`src/rtl/cpu_types_pkg.sv`:
```
// rtl/cpu_types_pkg.sv - shared control-path types and constants
package cpu_types_pkg;

    localparam int CNT_W_DEFAULT = 32;

    typedef enum logic [1:0] {
        FETCH  = 2'd0,
        DATA   = 2'd1,
        HALTED = 2'd2
    } ru_state_t;

endpackage

```
`src/rtl/sat_counter.sv`:
```
// rtl/sat_counter.sv - up counter that sticks at all-ones instead of wrapping
module sat_counter #(
    parameter int W = 32
) (
    input  logic         CLK,
    input  logic         nRST,
    input  logic         inc,
    output logic [W-1:0] cnt
);

    always_ff @(posedge CLK or negedge nRST) begin
        if (!nRST) begin
            cnt <= '0;
        end else if (inc && (cnt != '1)) begin
            cnt <= cnt + 1'b1;
        end
    end

endmodule

```
`src/rtl/request_unit.sv`:
```
// rtl/request_unit.sv - memory request sequencing, halt latch and retire/stall counters
module request_unit
    import cpu_types_pkg::*;
#(
    parameter int CNT_W = CNT_W_DEFAULT
) (
    input  logic             CLK,
    input  logic             nRST,
    input  logic             ihit,
    input  logic             dhit,
    input  logic             dread,
    input  logic             dwrite,
    input  logic             halt,
    output logic             iREN,
    output logic             dREN,
    output logic             dWEN,
    output logic             pc_en,
    output logic             halted,
    output logic             err,
    output logic [CNT_W-1:0] instr_cnt,
    output logic [CNT_W-1:0] stall_cnt
);

    ru_state_t state;
    logic      fetch_retire;
    logic      data_retire;
    logic      stall_inc;

    // An instruction retires either straight out of FETCH (no memory access)
    // or when its data access completes.
    assign fetch_retire = (state == FETCH) && ihit && !halt && !dread && !dwrite;
    assign data_retire  = (state == DATA) && dhit;

    // Gated with nRST so the PC cannot advance while reset is held.
    assign pc_en     = nRST && (fetch_retire || data_retire);
    assign stall_inc = (state == DATA) && !dhit;

    always_ff @(posedge CLK or negedge nRST) begin
        if (!nRST) begin
            state  <= FETCH;
            iREN   <= 1'b1;
            dREN   <= 1'b0;
            dWEN   <= 1'b0;
            halted <= 1'b0;
            err    <= 1'b0;
        end else begin
            case (state)
                FETCH: begin
                    if (ihit) begin
                        // Halt outranks any data request on the same instruction.
                        if (halt) begin
                            state  <= HALTED;
                            halted <= 1'b1;
                            iREN   <= 1'b0;
                        end else if (dread || dwrite) begin
                            state <= DATA;
                            iREN  <= 1'b0;
                            // Store wins when decode flags both; flag it.
                            dREN  <= dread & ~dwrite;
                            dWEN  <= dwrite;
                            if (dread && dwrite) begin
                                err <= 1'b1;
                            end
                        end
                    end
                end
                DATA: begin
                    if (dhit) begin
                        state <= FETCH;
                        iREN  <= 1'b1;
                        dREN  <= 1'b0;
                        dWEN  <= 1'b0;
                    end
                end
                HALTED: begin
                    iREN   <= 1'b0;
                    dREN   <= 1'b0;
                    dWEN   <= 1'b0;
                    halted <= 1'b1;
                end
                default: begin
                    state <= FETCH;
                    iREN  <= 1'b1;
                    dREN  <= 1'b0;
                    dWEN  <= 1'b0;
                end
            endcase
        end
    end

    sat_counter #(.W(CNT_W)) u_instr_cnt (
        .CLK  (CLK),
        .nRST (nRST),
        .inc  (pc_en),
        .cnt  (instr_cnt)
    );

    sat_counter #(.W(CNT_W)) u_stall_cnt (
        .CLK  (CLK),
        .nRST (nRST),
        .inc  (stall_inc),
        .cnt  (stall_cnt)
    );

endmodule

```
`config.mk`:
```
export PLATFORM = asap7
export DESIGN_NAME = request_unit
export DESIGN_NICKNAME = d
export VERILOG_FILES = /design/src/rtl/cpu_types_pkg.sv /design/src/rtl/sat_counter.sv /design/src/rtl/request_unit.sv
export SDC_FILE = /design/constraint.sdc
export NUM_CORES = 1
export LEC_CHECK = 0
export ABC_AREA = 1
export ABC_CLOCK_PERIOD_IN_PS = 330
export BUFFER_PORTS_ARGS = -buffer_cell BUFx4_ASAP7_75t_R
export CAP_MARGIN = 20
export CORE_ASPECT_RATIO = 0.6
export CORE_MARGIN = 3
export CORE_UTILIZATION = 54
export CORNER = TC
export CTS_CLUSTER_DIAMETER = 40
export CTS_CLUSTER_SIZE = 12
export DETAILED_ROUTE_END_ITERATION = 10
export GPL_ROUTABILITY_DRIVEN = 0
export PLACE_DENSITY = 0.79
export REMOVE_ABC_BUFFERS = 1
export SLEW_MARGIN = 20
export SYNTH_ARGS = -nofsm -noshare
export SYNTH_HDL_FRONTEND = slang
export SYNTH_HIERARCHICAL = 1
export SYNTH_MINIMUM_KEEP_SIZE = 0
export SYNTH_SLANG_ARGS = --single-unit
```
`constraint.sdc`:
```
# times in ps, capacitances in fF
create_clock -name CLK -period 330 [get_ports CLK]
set_input_delay 33 -clock CLK [delete_from_list [all_inputs] [get_ports CLK]]
set_output_delay 33 -clock CLK [all_outputs]
set_load 1 [all_outputs]
```
==> results of run 1 <==
-- cells by family (layout without fill, tap and decap cells) --
| family | count (synthesis) | after routing | share of synthesized area, % |
|---|---|---|---|
| simple gates | 368 | 368 | 44.7 |
| buf+inv | 106 | 241 | 6.59 |
| flops | 71 | 71 | 32.3 |
| compound gates | 59 | 59 | 8.18 |
| xor+xnor | 42 | 42 | 8.11 |
| other cells | 3 | 71 | 0.157 |
-- worst reg2reg max path: stages, from the launching register on --
cell,delay [ps]
DFFASRHQNx1_ASAP7_75t_R,74
NOR2x1_ASAP7_75t_R,31
NAND2x1_ASAP7_75t_R,29
NOR2x1_ASAP7_75t_R,31
NAND2x2_ASAP7_75t_R,33
INVx2_ASAP7_75t_R,18
NAND2x2_ASAP7_75t_R,32
NAND2x1_ASAP7_75t_R,23
XOR2x2_ASAP7_75t_R,37
-- report_power, final --
part	leakage, nW	total, mW	switching [mW]	internal (mW)
Sequential	11.5	0.275	0.0417	0.234
Combinational	73.1	0.404	0.226	0.178
Clock	2.22	0.185	0.0979	0.0871
Total	86.8	0.864	0.365	0.498
-- how the worst min path moves through the flow --
stage                              startpoint                   to  slack (ps)  cells past startpoint
after global routing                     nRST  u_instr_cnt/cnt[23]           1                      2
after global placement    u_instr_cnt/cnt[31]  u_instr_cnt/cnt[31]          62                      1
final                                    nRST  u_instr_cnt/cnt[23]         0.9                      2
after floorplan                          nRST                 iREN           6                      0
after CTS                                nRST  u_instr_cnt/cnt[23]           3                      2
after detailed placement  u_stall_cnt/cnt[31]  u_stall_cnt/cnt[31]          62                      1
-- per-layer routing --
metal / vias up / routed length [µm]
M1: 2278 / -
M5: 0 / 47
M2: 3268 / 817
M6: 0 / 0
M4: 51 / 319
M7: - / 0
M3: 425 / 801
-- cell type report --
cell class	instances	area [µm²]
clock buffer	12	1.47
clock inverter	4	0.321
fill	824	45.0
inverter	96	4.27
multi-input combinational	469	51.0
sequential	71	26.9
tap	68	1.98
tie	71	3.11
timing repair buffer	129	12.7
-- sequential cells by signal, summed over array words and instances, names as in the netlist --
name             count
u_stall_cnt/cnt     32
state                2
u_instr_cnt/cnt     32
dWEN                 1
halted               1
iREN                 1
err                  1
dREN                 1
-- cells in the mapped netlist (all sizes together) (6+ instances only) --
library cell and n:
NOR3 23, XOR2 40, BUF 10, NAND2 148
DFFASRHQN 71, NOR2 139, OAI21 32, AND2 22
AND3 6, AOI21 24, INV 96, NAND3 19
-- cell usage in the layout (no fill, tap or decap), drive strengths merged --
| master | n |
|---|---|
| OR2 | 5 |
| OA21 | 2 |
| NAND3 | 19 |
| OAI21 | 32 |
| NOR2 | 139 |
| AND3 | 6 |
| AND2 | 22 |
| INV | 100 |
| BUF | 141 |
| NAND2 | 148 |
| OR3 | 2 |
| AND4 | 4 |
| NOR3 | 23 |
| AO21 | 1 |
| DFFASRHQN | 71 |
| XOR2 | 40 |
| AOI21 | 24 |
| TIEHI | 71 |
| XNOR2 | 2 |
-- through the flow --
stage	setup TNS, ps	std cells	cell area (µm²)
floorplan	-1324	707	85.1
global placement	0	893	98.8
detailed placement	0	893	98.8
CTS	0	909	101
global route	-0.463	920	102
finish	0	920	102
-- what timing repair did --
action                     in CTS  in global routing
setup endpoints to repair       0                 15
setup buffers                   0                 11
resized for setup               0                  3
==> impl_metrics.ini, run 1 <==
[clock_network]
clock-sinks = 71
maximum_clock_insertion_buffer_count = 2
clkLatencyLatePin_ps = 65
cts_root_buffer = BUFx4_ASAP7_75t_R
htree_levels = 3
clock_tree_from_tritoncts = done
ctsHoldBuffers = 0
cts_buffers = 9
clk_pin_slew_ps = 26

[pwr]
power.ir.vdd_worst_mv = 4.26
power_density_nw_per_um2 = 8490
cellLeakagePower_nw = 86.8
totalPowerFinal_mw = 0.864

[global_routing]
globalRouteOverflowTotal = 0
grt_use_m2_pct = 17.9
global_route_wire_length_before_repair_um = 3010
grt_max_degree = 72
gr-usage-m4_pct = 3.27
grt_util_all_layers_pct = 6.90
grt_most_used_layer = M2
grt.m3_usage_pct = 11.4
first_global_vias = 5444

[route]
drt-pass1-iter-count = 4
route.antenna.remaining_nets = 0
initialDrtViolationCount = 124
drc_errors = 0
routed_wire_length_per_instance_um = 2.16
drt_wl_total_um = 1990
vias_per_cell = 6.55
vias = 6022

[layout]
area_delta_synth_final_pct = 22.0
num_antenna_cells = 0
postLayoutCoreUtil_pct = 69.4
layout-drive-gt1-share_pct = 29.2
design.final.nets = 854

[place]
place.detailed.hpwl_um = 1680
port_buffers = 76
pre_cts_setup_slack_ps = 5.16

[timing]
final_critical_path_setup_slack_ps = 7.80
maxSlewHeadroom_pct = 61.2
maxSlewViolCount = 0
timing.final.hold_violations = 0
finalClockSkew_ps = 4.88
finalCritPeriodShare_pct = 97.6
hold_ws_ps = 0.900
setup_viol = 0
fmaxAchievable_mhz = 3100
slew_at_the_pin_closest_to_its_max_slew_limit_ps = 124
finalWorstPathRequiredPeriod_ps = 322

[critical_path]
worst_path_max_delay_cell = DFFASRHQNx1_ASAP7_75t_R
worst-endpoint-arrival_ps = 370
worstSetupEndpointType = register
r2r_slack_ps = 8
path_buf_inv = 1
path_cells = NOR2x1, NAND2x1, NOR2x1, NAND2x2, INVx2, NAND2x2, NAND2x1, XOR2x2
stage_delay_of_the_slowest_cell_on_the_critical_path_ps = 74
crit-reg2reg-launch = u_instr_cnt/cnt[22]
timing.critical_path.max_delay_family = simple AND/OR/NAND/NOR gates
crit_start_category = register
critical_path_class = register to register
required_ps = 378
cp_max_fo = 8
timing.reg2reg.worst_path_depth = 8
path_depth = 8
r2r_end = u_instr_cnt/cnt[3]
startpoint = u_instr_cnt/cnt[22]
critical_path.endpoint = u_instr_cnt/cnt[3]

[hold_path]
hold_path_class = input port to asynchronous set/reset pin

[yosys]
netlist_area_um2 = 83.4
synth.top_cells.by_area = DFFASRHQNx1_ASAP7_75t_R (32%), NAND2x1_ASAP7_75t_R (14%), NOR2x1_ASAP7_75t_R (13%), XOR2x2_ASAP7_75t_R (7.3%), INVx1_ASAP7_75t_R (4.8%)
yosys.area.top_type = DFFASRHQNx1_ASAP7_75t_R
synth_sequential_area_ratio_pct = 32.3
postSynthCellCount = 649
synth-warning-count = 34
synth-seq-cells = 71
synth_ff_type = DFFASRHQNx1_ASAP7_75t_R
ys_types = 29
syn_area_per_cell_um2 = 0.128
synth_top_area_share_pct = 32.3
synth_async_sr_flop_share_pct = 100

[floorplan]
top_level_ports = 77
core_footprint_um2 = 147
start_util_pct = 56.8
fp.dieArea_um2 = 344
dieHeight_um = 15.6
core.rowCount = 34
chipWidth_um = 22.0

[flow_run]
max-cap-violations = 0

[run_status]
run_status = complete, no violations
Power figures use the tool's default switching activity.
==> inputs of run 2 (changes only) <==
--- a/config.mk
+++ b/config.mk
@@ -6,18 +6,18 @@
 export NUM_CORES = 1
 export LEC_CHECK = 0
 export ABC_AREA = 1
-export ABC_CLOCK_PERIOD_IN_PS = 330
+export ABC_CLOCK_PERIOD_IN_PS = 380
 export BUFFER_PORTS_ARGS = -buffer_cell BUFx4_ASAP7_75t_R
 export CAP_MARGIN = 20
 export CORE_ASPECT_RATIO = 0.6
 export CORE_MARGIN = 3
-export CORE_UTILIZATION = 54
+export CORE_UTILIZATION = 64
 export CORNER = TC
 export CTS_CLUSTER_DIAMETER = 40
 export CTS_CLUSTER_SIZE = 12
 export DETAILED_ROUTE_END_ITERATION = 10
 export GPL_ROUTABILITY_DRIVEN = 0
-export PLACE_DENSITY = 0.79
+export PLACE_DENSITY = 0.88
 export REMOVE_ABC_BUFFERS = 1
 export SLEW_MARGIN = 20
 export SYNTH_ARGS = -nofsm -noshare
==> constraint.sdc (replaced) <==
# times in ps, capacitances in fF
create_clock -name CLK -period 380 [get_ports CLK]
set_input_delay 38 -clock CLK [delete_from_list [all_inputs] [get_ports CLK]]
set_output_delay 38 -clock CLK [all_outputs]
set_load 1 [all_outputs]
==> impl_metrics.ini, run 2 (synthesis gave the netlist of run 1 again) <==
[route]
route.antenna.remaining_nets = 0
vias = 5999
vias_per_cell = 6.89
drt_wl_total_um = 1940
m4_wirelength_um = 386
drc_errors = 0
initialDrtViolationCount = 86
m2Wirelength_um = 725
drt-pass1-iter-count = 4
routed_wire_length_per_instance_um = 2.23
route.m3.wl_um = 776

[timing]
setup_viol = 0
tns_setup_ps = 0
final_critical_path_setup_slack_ps = 39.3
slew_at_the_pin_closest_to_its_max_slew_limit_ps = 145
fmaxAchievable_mhz = 2930
maxSlewHeadroom_pct = 54.6
grt_setup_unrepaired = no
timing.final.hold_violations = 0
hold_ws_ps = 6.87
finalWorstPathRequiredPeriod_ps = 341
finalClockSkew_ps = 4.29
maxSlewViolCount = 0
finalCritPeriodShare_pct = 89.7

[layout]
most_common_cell_after_layout_fill_and_taps_aside = NAND2x1_ASAP7_75t_R
nFillCells = 631
top_regs = u_instr_cnt/cnt x32, u_stall_cnt/cnt x32, state x2
commonest_cells_after_routing_fill_and_taps_aside = NAND2x1_ASAP7_75t_R (133), NOR2x1_ASAP7_75t_R (127), INVx1_ASAP7_75t_R (92)
num_antenna_cells = 0
area_delta_synth_final_pct = 17.2
design.final.nets = 811
layout-drive-gt1-share_pct = 25.2

[floorplan]
chipWidth_um = 20.7
dieHeight_um = 14.8
core.rowCount = 31
core_footprint_um2 = 123
top_level_ports = 77
start_util_pct = 67.8
fp.dieArea_um2 = 308

[global_routing]
grt_max_degree = 72
globalRouteOverflowTotal = 0
first_global_vias = 5376
global_route_wire_length_before_repair_um = 2980
grt_util_all_layers_pct = 7.55

[pwr]
p_clk_share_pct = 24.5
switching_share_pct = 41.4
internal_power_mw = 0.436
netSwitchingPower_mw = 0.307
totalPowerFinal_mw = 0.743
power_density_nw_per_um2 = 7600
relative_contribution_of_sequential_cells_to_total_power_pct = 33.0
cellLeakagePower_nw = 78.3
pwr-share-comb_pct = 42.5
power.ir.vdd_worst_mv = 2.68

[place]
place.detailed.hpwl_um = 1610
port_buffers = 76
pre_cts_setup_slack_ps = 46.1

[hold_path]
hold_path_class = input port to asynchronous set/reset pin

[clock_network]
htree_levels = 3
cts_root_buffer = BUFx4_ASAP7_75t_R
maximum_clock_insertion_buffer_count = 2
ctsHoldBuffers = 0
cts_resized = 0
clock_tree_from_tritoncts = done
clock-sinks = 71
clkLatencyLatePin_ps = 63
clk_pin_slew_ps = 24
cts_buffers = 9
post-cts-setup-buffer-count = 0

[critical_path]
required_ps = 427
worst-endpoint-arrival_ps = 387
worstSetupEndpointType = register
critical_path_class = register to register
cp_max_fo = 11
crit_start_category = register

[run_status]
run_status = complete, no violations

[flow_run]
max-cap-violations = 0
==> run 2: changes by cell type in the layout (fill, tap and decap cells not counted), sizes merged <==
cell,previous run,this run
BUF,141,102
INV,100,96
==> run 2: per-stage QoR <==
step / std cells / utilization (%) / area (µm²)
2_1_floorplan: 707 / - / 85.1
5_1_grt: 871 / 79.5 / 97.7
4_1_cts: 871 / 79.5 / 97.7
3_5_place_dp: 855 / 77.8 / 95.6
6_report: 871 / 79.5 / 97.7
3_3_place_gp: 855 / 77.8 / 95.6
==> run 2: critical path, stage by stage (launching register included) <==
cell and delay (ps):
DFFASRHQNx1_ASAP7_75t_R 80, NOR2x1_ASAP7_75t_R 32, NAND2x1_ASAP7_75t_R 34, NOR2x2_ASAP7_75t_R 35, AND2x4_ASAP7_75t_R 33, NAND2x2_ASAP7_75t_R 38
NAND2x1_ASAP7_75t_R 25, XOR2x2_ASAP7_75t_R 38
==> run 2: path summary, 6_finish.rpt <==
kind                                     start                   to  slack [ps]  cells past startpoint
setup / recovery            u_instr_cnt/cnt[7]   u_instr_cnt/cnt[3]          39                      7
hold / removal                            nRST  u_instr_cnt/cnt[15]           7                      2
setup reg to reg            u_instr_cnt/cnt[7]   u_instr_cnt/cnt[3]          39                      7
hold reg to reg            u_stall_cnt/cnt[31]  u_stall_cnt/cnt[31]          62                      1
max in group asynchronous                 nRST                 iREN         310                      2
min in group CLK                          ihit             state[0]          20                      4
==> run 2: area by class of cell <==
type	count	area, µm²	share of cell area (%)
multi-input cells	469	50.8	52.0
flip-flops and latches	71	26.9	27.5
repair buffers	86	8.69	8.89
inverters	96	4.27	4.37
tie cells	71	3.11	3.18
clock buffers	16	2.08	2.13
well taps	62	1.81	1.85
==> run 2: power by group through the flow <==
stage               sequential, mW  clock, mW  combinational (mW)
global placement             0.248          0               0.311
floorplan                    0.253          0               0.216
CTS                          0.245      0.183               0.318
detailed placement           0.250          0               0.317
global route                 0.248      0.190               0.331
finish                       0.245      0.182               0.316
==> run 2: per-layer routing <==
layer,part of all wire (%),GRT usage [%],up-vias
M3,40,12.4,508
M4,20,4.68,65
M1,-,-,2193
M7,0,0,-
M5,2.6,1.45,0
M2,37,18.7,3233
M6,0,0,0
==> inputs of run 3 (changes only) <==
--- a/config.mk
+++ b/config.mk
@@ -10,7 +10,6 @@
 export BUFFER_PORTS_ARGS = -buffer_cell BUFx4_ASAP7_75t_R
 export CAP_MARGIN = 20
 export CORE_ASPECT_RATIO = 0.6
-export CORE_MARGIN = 3
 export CORE_UTILIZATION = 64
 export CORNER = TC
 export CTS_CLUSTER_DIAMETER = 40
==> impl_metrics.ini, run 3 (synthesis gave the netlist of run 1 again) <==
[run_status]
run_status = complete, no violations

[floorplan]
dieHeight_um = 10.8
core.rowCount = 32
top_level_ports = 77
start_util_pct = 65.7
fp.dieArea_um2 = 181
core_footprint_um2 = 127
chipWidth_um = 16.7

[critical_path]
r2r_slack_ps = 37
worst_path_max_delay_cell = DFFASRHQNx1_ASAP7_75t_R
crit_path_frequent_cell = NOR2x1_ASAP7_75t_R
path_buf_inv = 1
worstSetupEndpointType = register
timing.critical_path.max_delay_family = simple AND/OR/NAND/NOR gates
critical_path_class = register to register
cp_max_fo = 9
worst-endpoint-arrival_ps = 393
path_cells = NAND3x1, NOR2x1, NAND2x1, AOI21x1, BUFx3, NAND2x1, NOR2x1, NAND3x1, NOR2x1, XOR2x2
crit_start_category = register
stage_delay_of_the_slowest_cell_on_the_critical_path_ps = 79
required_ps = 430

[layout]
layout-drive-gt1-share_pct = 25.2
commonest_cells_after_routing_fill_and_taps_aside = NAND2x1_ASAP7_75t_R (133), NOR2x1_ASAP7_75t_R (127), INVx1_ASAP7_75t_R (92)
top_regs = u_instr_cnt/cnt x32, u_stall_cnt/cnt x32, state x2
area_delta_synth_final_pct = 17.0
nFillCells = 649
num_antenna_cells = 0
most_common_cell_after_layout_fill_and_taps_aside = NAND2x1_ASAP7_75t_R
design.final.nets = 811

[timing]
maxSlewViolCount = 0
grt_setup_unrepaired = no
final_critical_path_setup_slack_ps = 37.0
finalClockSkew_ps = 4.46
maxSlewHeadroom_pct = 27.9
slew_at_the_pin_closest_to_its_max_slew_limit_ps = 231
timing.final.hold_violations = 0
finalCritPeriodShare_pct = 90.3
hold_ws_ps = 14.0
finalWorstPathRequiredPeriod_ps = 343
setup_viol = 0
fmaxAchievable_mhz = 2920

[clock_network]
clock-sinks = 71
clock_tree_from_tritoncts = done
ctsHoldBuffers = 0
clk_pin_slew_ps = 27
post-cts-setup-buffer-count = 0
cts_root_buffer = BUFx4_ASAP7_75t_R
cts_resized = 0
clkLatencyLatePin_ps = 66
htree_levels = 3
cts_buffers = 9
maximum_clock_insertion_buffer_count = 2

[pwr]
power_density_nw_per_um2 = 7270
power.ir.vdd_worst_mv = 2.98
cellLeakagePower_nw = 77.7

[place]
pre_cts_setup_slack_ps = 45.5
place.detailed.hpwl_um = 1420
port_buffers = 76

[route]
drc_errors = 0
vias_per_cell = 6.88
initialDrtViolationCount = 87
drt-pass1-iter-count = 4
drt_wl_total_um = 1750
vias = 6004
routed_wire_length_per_instance_um = 2.00
route.antenna.remaining_nets = 0

[flow_run]
max-cap-violations = 0

[global_routing]
globalRouteOverflowTotal = 0
first_global_vias = 5239
grt_util_all_layers_pct = 11.8
global_route_wire_length_before_repair_um = 2730
grt_max_degree = 72

[hold_path]
hold_path_class = input port to register
-- run 3: cell count changes in the layout (fill, tap and decap cells not counted) --
| cell | before | now |
|---|---|---|
| INVx4_ASAP7_75t_R | 0 | 2 |
| INVx6_ASAP7_75t_R | 0 | 1 |
| BUFx2_ASAP7_75t_R | 2 | 0 |
| BUFx10_ASAP7_75t_R | 5 | 0 |
| BUFx6f_ASAP7_75t_R | 1 | 2 |
| BUFx3_ASAP7_75t_R | 9 | 8 |
| CKINVDCx5p33_ASAP7_75t_R | 0 | 1 |
| INVx3_ASAP7_75t_R | 1 | 2 |
| INVx5_ASAP7_75t_R | 0 | 2 |
-- run 3: worst min-delay path, cell delays in order --
cell and delay [ps]:
BUFx4_ASAP7_75t_R 21, NOR2x2_ASAP7_75t_R 13, NOR3x1_ASAP7_75t_R 14, AOI21x1_ASAP7_75t_R 8
-- run 3: layout make-up --
class | instances | area, µm² | area share [%]
Sequential cell | 71 | 26.9 | 27.6
Timing Repair Buffer | 86 | 8.75 | 8.97
Clock buffer | 9 | 0.919 | 0.942
Inverter | 96 | 4.27 | 4.38
Multi-Input combinational cell | 469 | 50.8 | 52.1
Tap cell | 64 | 1.87 | 1.91
Clock inverter | 7 | 0.889 | 0.912
Tie cell | 71 | 3.11 | 3.18
-- run 3: worst paths after layout --
| check | start | endpoint | depth (start not counted) |
|---|---|---|---|
| max | state[1] | u_instr_cnt/cnt[22] | 10 |
| max reg2reg | state[1] | u_instr_cnt/cnt[22] | 10 |
| min reg2reg | u_instr_cnt/cnt[2] | u_instr_cnt/cnt[2] | 1 |
| min | ihit | state[0] | 4 |
| max in group asynchronous | nRST | iREN | 2 |
| min in group asynchronous | nRST | u_stall_cnt/cnt[6] | 2 |
-- run 3: where the power goes --
part           total, mW  switching, mW  internal (mW)
clock network      0.151         0.0974         0.0535
registers          0.244         0.0412          0.203
logic              0.314          0.183          0.131
total              0.709          0.322          0.387
-- run 3: routing by layer --
metal	vias up	track usage, %	wire [µm]
M7	-	0	0
M1	2193	-	-
M5	0	2.06	28
M6	0	0	0
M4	54	4.40	304
M2	3262	33.0	695
M3	495	19.2	717
-- run 3: through the flow --
step | cell area [µm²] | instances | total power, mW | setup TNS (ps) | utilization (%)
6_report | 97.6 | 873 | 0.709 | 0 | 76.9
2_1_floorplan | 85.1 | 707 | 0.469 | -164 | -
3_5_place_dp | 95.7 | 857 | 0.563 | 0 | 75.4
4_1_cts | 97.6 | 873 | 0.709 | 0 | 76.9
3_3_place_gp | 95.7 | 857 | 0.555 | 0 | 75.4
5_1_grt | 97.6 | 873 | 0.731 | 0 | 76.9
